==> config.mk <==
export PLATFORM = asap7
export DESIGN_NAME = piso_serializer_flat
export DESIGN_NICKNAME = d
export VERILOG_FILES = /design/src/rtl/piso_serializer_if.sv /design/src/rtl/piso_serializer.sv /design/src/flat_wrapper.sv
export SDC_FILE = /design/constraint.sdc
export NUM_CORES = 1
export LEC_CHECK = 0
export BUFFER_PORTS_ARGS = -buffer_cell BUFx4_ASAP7_75t_R
export CORE_MARGIN = 0.5
export CORE_UTILIZATION = 45
export CORNER = BC
export DETAILED_ROUTE_END_ITERATION = 10
export PLACE_DENSITY = 0.67
export SLEW_MARGIN = 25
export SYNTH_ARGS = -nofsm -noshare
export SYNTH_HDL_FRONTEND = slang
export SYNTH_SLANG_ARGS = --single-unit
==> constraint.sdc <==
# times in ps, capacitances in fF
create_clock -name clock -period 535 [get_ports clock]
set_input_delay 53.5 -clock clock [delete_from_list [all_inputs] [get_ports clock]]
set_output_delay 53.5 -clock clock [all_outputs]
set_load 2 [all_outputs]
==> src/rtl/piso_serializer_if.sv <==
// Handshake and serial-stream bundle for the parallel-in/serial-out stage.
// The master side sources words and shift_en; the slave side is the serializer.
interface piso_serializer_if #(
    parameter int unsigned WIDTH = 8
);
    logic [WIDTH-1:0] in_data;
    logic             in_valid;
    logic             in_ready;
    logic             shift_en;
    logic             ser_out;
    logic             ser_valid;
    logic             word_done;
    logic             busy;

    modport master (
        output in_data, in_valid, shift_en,
        input  in_ready, ser_out, ser_valid, word_done, busy
    );

    modport slave (
        input  in_data, in_valid, shift_en,
        output in_ready, ser_out, ser_valid, word_done, busy
    );
endinterface

==> src/rtl/piso_serializer.sv <==
// Parallel-in/serial-out stage with a one-word holding register, stall input,
// selectable bit order and a fixed idle line level between words.
module piso_serializer #(
    parameter int unsigned WIDTH     = 8,
    parameter bit          MSB_FIRST = 1'b1,
    parameter logic        IDLE_BIT  = 1'b0
) (
    input logic              clock,
    input logic              rst,
    piso_serializer_if.slave sif
);
    localparam int unsigned     CW   = (WIDTH > 1) ? $clog2(WIDTH) : 1;
    localparam logic [CW-1:0]   LAST = CW'(WIDTH - 1);

    typedef enum logic {
        IDLE,
        SHIFT
    } state_t;

    state_t           state, state_d;
    logic [WIDTH-1:0] shreg, shreg_d;
    logic [WIDTH-1:0] hold_reg, hold_d;
    logic             hold_full, hold_full_d;
    logic [CW-1:0]    cnt, cnt_d;
    logic             word_done_q, word_done_d;

    logic             accept;
    logic             last_bit;
    logic             cur_bit;
    logic [WIDTH-1:0] shifted;

    // The bit on the line is always the shifter's leading end; consuming a bit
    // moves the next one into that position.
    assign cur_bit = MSB_FIRST ? shreg[WIDTH-1] : shreg[0];
    assign shifted = MSB_FIRST ? {shreg[WIDTH-2:0], 1'b0} : {1'b0, shreg[WIDTH-1:1]};

    assign accept   = sif.in_valid && !hold_full;
    assign last_bit = (state == SHIFT) && sif.shift_en && (cnt == LAST);

    always_ff @(posedge clock) begin
        if (rst) begin
            state       <= IDLE;
            shreg       <= '0;
            hold_reg    <= '0;
            hold_full   <= 1'b0;
            cnt         <= '0;
            word_done_q <= 1'b0;
        end else begin
            state       <= state_d;
            shreg       <= shreg_d;
            hold_reg    <= hold_d;
            hold_full   <= hold_full_d;
            cnt         <= cnt_d;
            word_done_q <= word_done_d;
        end
    end

    always_comb begin
        state_d     = state;
        shreg_d     = shreg;
        hold_d      = hold_reg;
        hold_full_d = hold_full;
        cnt_d       = cnt;
        word_done_d = 1'b0;

        case (state)
            IDLE: begin
                if (accept) begin
                    shreg_d = sif.in_data;
                    cnt_d   = '0;
                    state_d = SHIFT;
                end
            end
            SHIFT: begin
                if (sif.shift_en) begin
                    if (cnt == LAST) begin
                        word_done_d = 1'b1;
                        cnt_d       = '0;
                        if (hold_full) begin
                            shreg_d     = hold_reg;
                            hold_full_d = 1'b0;
                        end else if (accept) begin
                            shreg_d = sif.in_data;
                        end else begin
                            state_d = IDLE;
                        end
                    end else begin
                        shreg_d = shifted;
                        cnt_d   = cnt + 1'b1;
                    end
                end
                // A word arriving on the last-bit edge bypasses the holding register.
                if (accept && !last_bit) begin
                    hold_d      = sif.in_data;
                    hold_full_d = 1'b1;
                end
            end
            default: state_d = IDLE;
        endcase
    end

    assign sif.in_ready  = !hold_full;
    assign sif.ser_valid = (state == SHIFT);
    assign sif.ser_out   = (state == SHIFT) ? cur_bit : IDLE_BIT;
    assign sif.word_done = word_done_q;
    assign sif.busy      = (state == SHIFT) || hold_full;
endmodule

==> src/flat_wrapper.sv <==
// flat-port wrapper written by rule: the top's interface ports become plain ports
module piso_serializer_flat 
#(
    parameter int unsigned WIDTH     = 8,
    parameter bit          MSB_FIRST = 1'b1,
    parameter logic        IDLE_BIT  = 1'b0
)
  (clock, rst, sif_in_data, sif_in_valid, sif_shift_en, sif_in_ready, sif_ser_out, sif_ser_valid, sif_word_done, sif_busy);
  piso_serializer_if #(.WIDTH(WIDTH)) sif_i ();
  input logic clock;
  input logic rst;
  input wire logic [$bits(sif_i.in_data)-1:0] sif_in_data;
  input wire logic [$bits(sif_i.in_valid)-1:0] sif_in_valid;
  input wire logic [$bits(sif_i.shift_en)-1:0] sif_shift_en;
  output wire logic [$bits(sif_i.in_ready)-1:0] sif_in_ready;
  output wire logic [$bits(sif_i.ser_out)-1:0] sif_ser_out;
  output wire logic [$bits(sif_i.ser_valid)-1:0] sif_ser_valid;
  output wire logic [$bits(sif_i.word_done)-1:0] sif_word_done;
  output wire logic [$bits(sif_i.busy)-1:0] sif_busy;
  assign sif_i.in_data = sif_in_data;
  assign sif_i.in_valid = sif_in_valid;
  assign sif_i.shift_en = sif_shift_en;
  assign sif_in_ready = sif_i.in_ready;
  assign sif_ser_out = sif_i.ser_out;
  assign sif_ser_valid = sif_i.ser_valid;
  assign sif_word_done = sif_i.word_done;
  assign sif_busy = sif_i.busy;
  piso_serializer #(.WIDTH(WIDTH), .MSB_FIRST(MSB_FIRST), .IDLE_BIT(IDLE_BIT)) u_core (.clock(clock), .rst(rst), .sif(sif_i));
endmodule
==> results of run 1 <==
[area by class of cell]
type                            instances  area [sq um]
Clock buffer                            4        0.3353
Fill cell                             213         18.31
Inverter                               16        0.6998
Multi-Input combinational cell        106         10.83
Sequential cell                        22         6.415
Tap cell                               46         1.341
Timing Repair Buffer                   16         1.633
[cell usage after synthesis]
master     n
BUFx2      9
OA21x2     3
AND2x2    10
DFFHQNx1  22
AO211x2    2
BUFx6f     1
AO32x1    11
AOI221x1   1
NOR3x2     1
NOR2x1     4
AND3x1    10
AOI21x1    1
OR3x1      9
OA211x2   11
INVx1     16
OAI21x1    8
AO21x1    17
NAND2x1   18
[path summary, 6_finish.rpt]
check / startpoint / to / cells past startpoint
worst max-delay path: u_core.sif.ser_valid / sif_ser_valid / 2
worst min-delay path: rst / u_core.cnt[1] / 2
worst max register to register: u_core.hold_full / u_core.hold_reg[6] / 4
worst min register to register: u_core.cnt[2] / u_core.cnt[2] / 1
[through the flow]
| step | utilization (%) | area, sq um | std cells | hold slack (ps) |
|---|---|---|---|---|
| floorplan | - | 18.75 | 154 | 43.72 |
| global placement | 52.87 | 20.92 | 206 | 45.17 |
| detailed placement | 52.87 | 20.92 | 206 | 46.22 |
| CTS | 53.72 | 21.26 | 210 | 26.52 |
| global route | 53.72 | 21.26 | 210 | 26.45 |
| finish | 53.72 | 21.26 | 210 | 27.10 |
[per-layer routing]
metal	routed length, um	track usage [%]	vias to the layer above
M1	-	-	565
M6	0	0	0
M3	183	17.73	94
M2	136	18.21	746
M7	0	0	-
M5	6	2.176	0
M4	25	1.845	13
[cell families after synthesis]
kind of cell | share of synthesized area (%)
AO/OA/AOI/OAI | 32.43
flip-flops | 34.21
AND/OR/NAND/NOR | 25.35
buffers and inverters | 8.009
[worst reg2reg max path: stages (launching register included)]
cell and delay, ps:
DFFHQNx1 91, NAND2x1 52, AO211x2 49, NAND2x1 12, OA211x2 27
[report_power, final]
| part | internal (mW) | leakage [nW] | switching [mW] |
|---|---|---|---|
| registers | 0.0670 | 3.59 | 0.00638 |
| logic | 0.0155 | 8.80 | 0.0126 |
| clock network | 0.0122 | 0.217 | 0.0201 |
| total | 0.0947 | 12.6 | 0.0390 |
==> results.md, run 1 <==
- Outcome: finished clean
- Core ar.: ~40 sq um
- DRC viols: 0
- Most common cell after layout, fill and taps aside: DFFHQNx1
- Mapped Nets: 166
- Final Slew Violations: 0
- Ordered cell list for the critical path: INVx1 -> BUFx4
- Biggest cell delay along the critical path: between 90 and 100 ps
- Clock sink count: 22
- Synth area leaders: DFFHQNx1 (34%), NAND2x1 (8.4%), AO21x1 (7.9%)
- CTS buffer count: 3
- Clock insertion delay at the later pin of the skew report: approximately 36 ps
- Final setup margin: 289.5 ps
- Drt first-iter violations: 23
- Total Routing Usage GR: between 8 and 9%
- Commonest cells after routing, fill and taps aside: DFFHQNx1 (22), NAND2x1 (18), AO21x1 (17)
- Avg Vias per Cell: between 6 and 7
- Final period util: around 46%
- Largest delay share family, worst path: flip-flops
- CP required: about 480 ps
- FP Rows: 23
- Hold Vio Cnt, Final: 0
- Largest fanout on the critical path: 23
- Power Density: between 6000 and 7000 mW/mm^2
- Clock Pin Slew Worst Setup and Hold Paths: 28 ps
- Worst path arrival time: between 150 and 200 ps
- H-tree levels: 1
- Clock Tree Buf Depth: 2
- CP Class: flop to output port
- HP Class: input pin to flop
- Post-Place Setup Slack: 302.0 ps
- Type of origin of the critical path: flop
- TNS Setup: 0 ps
- Final Net Count: 177
- Fmax: about 4000 MHz
- Worst vdd ir: around 0.0016 V
- Total power: around 130 uW
- I/O Pins: 17
- MaxCap Viol Count: 0
- Synthesized flop and latch total: 22
- DIE HEIGHT: roughly 7.5 um
- Slew @ Worst Pin: approximately 130 ps
- Area growth from synthesis to layout: 13.37%
- Distinct cells, synth: 18
- Wire length of the first global-routing pass: just under 600 um
- CP bufs+invs: 2
- Post-route minimum period: between 200 and 250 ps
- Die area: ~56 sq um
- Synth warn: 1
- WL final: roughly 350 um
- Initial Util: 47.38%
- Crit path max-delay cell type: DFFHQNx1
- Pleak: between 10 and 15 nW
- Post-cts hold buffer count: 0
- Post-synthesis sequential area ratio: about 34%
- Grt total ovfl: 0
- Vias in the first global route: between 1k and 1.5k
- Final number of setup-violating endpoints: 0
- Worst Skew: ~3.0 ps
- WL/cell: ~1.7 um
- Post-Synthesis Cells: approximately 150
- Via count: between 1k and 1.5k
- Clock root buffer: BUFx2
- Crit. End Element: output port
- Yosys top cell by area: DFFHQNx1
- Mean post-synth cell area: around 0.12 sq um
- Slew headroom: slightly below 60%
- RSZ-0062 raised after global routing: no
- Share of cells above drive strength 1: between 20 and 30%
- Largest net degree at the start of global routing: 24
- Routability cong.: between 0.4 and 0.5
- Ant diodes: 0
- TritonCTS clock tree: built
- Syn Std Cell Area: about 19 sq um
- Placed wire-length estimate: 255.4 um
- IO buf count: 16
- Detailed Routing Iterations Pass 1: 2
- Resize count post-CTS: 0
- Register-to-register setup slack: 306 ps
- Die Wd: between 7 and 8 um
- Antenna Nets Post-Route: 0
- Setup Buffers After CTS: 0
- Post-synth top area share: between 30% and 40%
Power figures use the tool's default switching activity.
==> inputs of run 2 (changes only) <==
clock period = 230 ps   (was 535 ps; I/O delays follow)
==> run 2 against run 1 <==
Compared with the run above: die area unchanged; utilization grew 1.4 points; cell area is 2.5% higher; largest cell class unchanged; critical path type unchanged; total power grew 140%; clock skew decreased by 0.56 ps; sequential power rose by 130%; critical path depth is 1 higher; clock power rose by 130%; hold slack worse by 19 ps; non-clock buffer count rose by 5; highest routed layer unchanged; first-iteration DRC count fell by 4.3%; flip-flop and latch count is the same.
==> results.md, run 2 (synthesis gave the netlist of run 1 again) <==
- Sw power: 91.80 uW (+140%)
- Share of cells above drive strength 1: 30.77% (+2.1 points)
- Crit path max-delay cell type: DFFHQNx1
- FF-to-FF End: u_core.hold_reg[3]
- Crit. End Element: output port
- Grt total ovfl: 0 (unchanged)
- DIE HEIGHT: 7.454 um (unchanged)
- Die area: 55.56 sq um (unchanged)
- Antenna Nets Post-Route: 0 (unchanged)
- IO buf count: 16 (unchanged)
- Final Net Count: 182 (+2.8%)
- CTS buffer count: 3 (unchanged)
- Switching Share: 29.19% (about the same)
- Final number of setup-violating endpoints: 0 (unchanged)
- Power Density: 14430 mW/mm^2 (+130%)
- DRC viols: 0 (unchanged)
- Routability cong.: 0.4995 (+5.2%)
- Clock root buffer: BUFx2
- Type of origin of the critical path: flop
- Via count: 1426 (+0.56%)
- Pleak: 13.28 nW (+5.4%)
- Vias in the first global route: 1417 (+3.7%)
- CP Class: flop to output port
- Outcome: finished clean
- Wire length of the first global-routing pass: 591 um (+0.17%)
- TritonCTS clock tree: built
- Final Slew Violations: 0 (unchanged)
- Biggest cell delay along the critical path: 61 ps (-29 ps)
- Detailed Routing Iterations Pass 1: 3 (+1)
- Die Wd: 7.454 um (unchanged)
- Hold Vio Cnt, Final: 0 (unchanged)
- Min-Delay Endpoint: u_core.cnt[1]
- Ant diodes: 0 (unchanged)
- Worst vdd ir: 0.004156 V (+170%)
- Clock Tree Buf Depth: 2 (unchanged)
- Clk pwr share: 24.0% (about the same)
- Setup Buffers After CTS: 0 (unchanged)
- Final period util: a little over 80%
- WL final: 361 um (+2.8%)
- Drt first-iter violations: 22 (-4.3%)
- Fmax: 5307 MHz
- FF/Latch Area: 6.415 sq um (unchanged)
- Worst Hold Launch: rst
- Placed wire-length estimate: 266.6 um (+4.4%)
- Largest delay share family, worst path: buffers and inverters
- Worst path arrival time: 165 ps (-27 ps)
- Largest net degree at the start of global routing: 20 (-17%)
- RSZ-0062 raised after global routing: no
- Setup crit start: u_core.sif.ser_valid
- WL/cell: 1.679 um (+0.46%)
- TNS Setup: 0 ps (unchanged)
- Slew headroom: 83.27% (+25 points)
- FP Rows: 23 (unchanged)
- Worst-case reg-to-reg path depth: 4 (unchanged)
- Part of the power in registers: 52.8% (-2.1 points)
- CP required: 207 ps (-274 ps)
- Footprint of the multi-input gates: 10.83 sq um (unchanged)
- Area growth from synthesis to layout: 16.25%
- Reg2reg start: u_core.cnt[1]
- Minimum hold slack: 8.425 ps (-18.68 ps)
- Fillers: 234 (+9.9%)
- Clock insertion delay at the later pin of the skew report: 35 ps (about the same)
- I/O Pins: 17 (unchanged)
- HP Class: input pin to flop
- Clock Pin Slew Worst Setup and Hold Paths: 29 ps (about the same)
- Core ar.: 39.57 sq um (unchanged)
- Slew @ Worst Pin: 53.55 ps (-80.53 ps)
- Post-route minimum period: about 190 ps
- Register-to-register setup slack: 50 ps (-257 ps)
- Total Routing Usage GR: 8.265% (about the same)
- Avg Vias per Cell: 6.633 (-1.8%)
- H-tree levels: 1 (unchanged)
- Worst Skew: 2.395 ps (-0.5613 ps)
- Largest fanout on the critical path: 15 (-35%)
- CP bufs+invs: 3 (+1)
- MaxCap Viol Count: 0 (unchanged)
- Ordered cell list for the critical path: BUFx6f -> INVx1 -> BUFx4
- Initial Util: 47.38% (unchanged)
- Final Util: 55.08% (+1.4 points)
- Commonest cells after routing, fill and taps aside: DFFHQNx1 (22), NAND2x1 (18), AO21x1 (17)
- Clock sink count: 22 (unchanged)
- Hold depth: 3 (+1)
- Internal power: 222.6 uW (+140%)
- Most common cell after layout, fill and taps aside: DFFHQNx1
- Combinational share of power: 23.2% (+2.2 points)
==> run 2: cell count changes in the layout (fill, tap and decap cells not counted) <==
cell    previous run  this run
BUFx2              3         4
BUFx3              0         2
BUFx6f             0         2
==> run 2: how the worst max path moves through the flow <==
stage / to / slack, ps / depth (start not counted)
final: sif_ser_valid / 42 / 3
after CTS: sif_ser_valid / 42 / 3
after global routing: sif_ser_valid / 35 / 3
after floorplan: u_core.hold_reg[5] / 53 / 5
after global placement: u_core.hold_reg[4] / 53 / 4
after detailed placement: u_core.hold_reg[2] / 49 / 4
==> run 2: stage by stage <==
stage	area [sq um]	instances	worst slack [ps]	total power, mW
6_report	21.80	215	41.58	0.3144
5_1_grt	21.80	215	35.45	0.3218
4_1_cts	21.80	215	42.13	0.3148
3_5_place_dp	21.39	210	49.29	0.2442
3_3_place_gp	21.39	210	52.93	0.2435
2_1_floorplan	18.75	154	52.92	0.2270
==> run 2: final cells by class <==
type	count	area share (%)
multi-input cells	106	49.70
flip-flops and latches	22	29.43
repair buffers	21	9.967
well taps	46	6.154
inverters	16	3.211
clock buffers	4	1.538
==> run 2: worst reg2reg max path: cells and delay by family (launching register included) <==
family | cells | stage delay, ps
DFF | 1 | 59
and+or+nand+nor | 2 | 52
AOI/OAI and AO/OA | 2 | 63
==> run 2: power by group through the flow <==
| stage | clock network, mW | registers, mW | logic (mW) |
|---|---|---|---|
| 2_1_floorplan | 0 | 0.170 | 0.0573 |
| 3_3_place_gp | 0 | 0.171 | 0.0721 |
| 3_5_place_dp | 0 | 0.171 | 0.0727 |
| 4_1_cts | 0.0756 | 0.166 | 0.0733 |
| 5_1_grt | 0.0792 | 0.167 | 0.0760 |
| 6_report | 0.0754 | 0.166 | 0.0731 |
==> run 2: repair_timing <==
item / in CTS / in global routing
resized for setup: 0 / 0
endpoints found under the hold margin: 3 / 0
setup endpoints to repair: 0 / 0
hold buffers: 1 / 0
==> run 2: routing by layer <==
layer / wire length (um) / share of wire (%) / GRT usage, %
M4: 22 / 6.1 / 1.328
M6: 0 / 0 / 0
M3: 182 / 50 / 17.73
M5: 10 / 2.8 / 2.875
M7: 0 / 0 / 0
M2: 145 / 40 / 17.99
==> inputs of run 3 (changes only) <==
PLACE_DENSITY = 0.69   (was 0.67)
clock period = 170 ps   (was 230 ps; I/O delays follow)
==> run 3 against run 2 <==
Compared with the run above: non-clock buffer count rose by 7; cell area rose by 3.1%; largest cell class unchanged; sequential share of layout area fell by 0.62 points; largest power group unchanged; combinational power rose by 45%; cell count rose by 3.3%.
==> results.md, run 3 (synthesis gave the netlist of run 1 again) <==
- Die Wd: 7.454 um (unchanged)
- Clock Tree Buf Depth: 2 (unchanged)
- Minimum hold slack: 2.961 ps (-5.464 ps)
- Type of origin of the critical path: flop
- Post-route minimum period: 163.9 ps
- Cell Area, Placed: 21.80 sq um (+1.9%)
- Avg Vias per Cell: 6.829 (+3.0%)
- Clock Pin Slew Worst Setup and Hold Paths: 29 ps (about the same)
- Core ar.: 39.57 sq um (unchanged)
- Placed wire-length estimate: 266.7 um (about the same)
- Fin cells: 222 (+3.3%)
- Via count: 1516 (+6.3%)
- Clock insertion delay at the later pin of the skew report: 36 ps (about the same)
- Slew headroom: 83.86% (+0.59 points)
- Hold Vio Cnt, Final: 0 (unchanged)
- Slew @ Worst Pin: 51.65 ps (-1.894 ps)
- Final Slew Violations: 0 (unchanged)
- Ant diodes: 0 (unchanged)
- Clock root buffer: BUFx2
- Die area: 55.56 sq um (unchanged)
- WL/cell: 1.730 um (+3.0%)
- RSZ-0062 raised after global routing: no
- CP Class: flop to output port
- Vias in the first global route: 1392 (-1.8%)
- Power Density: 19260 mW/mm^2 (+33%)
- Crit. End Element: output port
- Clock sink count: 22 (unchanged)
- I/O Pins: 17 (unchanged)
- HP Class: input pin to flop
- WL final: 384 um (+6.4%)
- Final Net Count: 189 (+3.8%)
- Post-Place Setup Slack: 7.487 ps (-41.81 ps)
- FP Rows: 23 (unchanged)
- Final setup margin: 6.081 ps (-35.50 ps)
- Worst Skew: 2.674 ps (+0.2792 ps)
- Outcome: finished clean
- Drt first-iter violations: 39 (+77%)
- Worst path arrival time: 147 ps (-18 ps)
- Detailed Routing Iterations Pass 1: 4 (+1)
- Area growth from synthesis to layout: 19.83%
- Final number of setup-violating endpoints: 0 (unchanged)
- Total Routing Usage GR: 8.783% (+0.52 points)
- DIE HEIGHT: 7.454 um (unchanged)
- Antenna Nets Post-Route: 0 (unchanged)
- CP required: 153 ps (-54 ps)
- Routability cong.: 0.4731 (-5.3%)
- DRC viols: 0 (unchanged)
- Placed Cells: 215 (+2.4%)
- Fmax: slightly above 6000 MHz
- Largest net degree at the start of global routing: 20 (unchanged)
- CTS buffer count: 3 (unchanged)
- MaxCap Viol Count: 0 (unchanged)
- Share of cells above drive strength 1: 35.80% (+5.0 points)
- TritonCTS clock tree: built
- Initial Util: 47.38% (unchanged)
- Wire length of the first global-routing pass: 621 um (+5.1%)
- Design area: 22.47 sq um (+3.1%)
- Final period util: between 90 and 100%
- Worst vdd ir: 0.005114 V (+23%)
- IO buf count: 16 (unchanged)
- Largest fanout on the critical path: 8 (-7)
- Pleak: 14.10 nW (+6.1%)
- Commonest cells after routing, fill and taps aside: NAND2x1 (18), DFFHQNx1 (18), AO21x1 (17)
- Grt total ovfl: 0 (unchanged)
- H-tree levels: 1 (unchanged)
[run 3: changes by cell type in the layout (fill, tap and decap cells not counted), sizes merged]
cell,delta
BUF,+7
[run 3: timing repair]
item,CTS,global route
endpoints found under the hold margin,3,0
cloned,0,0
setup buffers,2,0
hold buffers,1,0
setup endpoints to repair,1,2
resized for setup,2,2
[run 3: final timing paths]
| check | depth (start not counted) | end | slack (ps) | startpoint |
|---|---|---|---|---|
| hold reg to reg | 1 | u_core.cnt[2] | 50 | u_core.cnt[2] |
| setup / recovery | 3 | sif_busy | 6 | u_core.sif.ser_valid |
| setup reg to reg | 6 | u_core.shreg[3] | 8 | u_core.hold_full |
| hold / removal | 3 | u_core.cnt[1] | 3 | rst |
[run 3: metal layers]
metal | track usage, % | vias to the layer above | share of wire, % | wire length [um]
M2 | 21.24 | 807 | 38 | 144
M7 | 0 | - | 0 | 0
M4 | 1.402 | 13 | 9.4 | 36
M5 | 2.409 | 0 | 1.8 | 7
M6 | 0 | 0 | 0 | 0
M1 | - | 589 | - | -
M3 | 17.56 | 107 | 51 | 195
[run 3: cell type report]
type | instances | area [sq um]
clock buffer | 4 | 0.3353
fill | 215 | 17.10
inverter | 16 | 0.6998
multi-input combinational | 106 | 10.83
sequential | 22 | 6.474
tap | 46 | 1.341
timing repair buffer | 28 | 2.785
[run 3: through the flow]
stage / total power, mW / TNS, ps / utilization [%]
detailed placement: 0.3338 / 0 / 55.08
global route: 0.4433 / 0 / 56.78
CTS: 0.4322 / 0 / 56.67
global placement: 0.3327 / 0 / 55.08
floorplan: 0.3074 / -7.390 / -
finish: 0.4326 / 0 / 56.78
[run 3: where the power goes]
part	leakage [nW]	switching (mW)	internal [mW]
registers	3.75	0.0130	0.212
logic	10.1	0.0496	0.0562
clock network	0.217	0.0639	0.0383
total	14.1	0.127	0.306
[run 3: worst max-delay path, stage by stage, from the launching register on]
cell      delay, ps
DFFHQNx2         60
BUFx3            23
NAND2x1           8
BUFx4            19
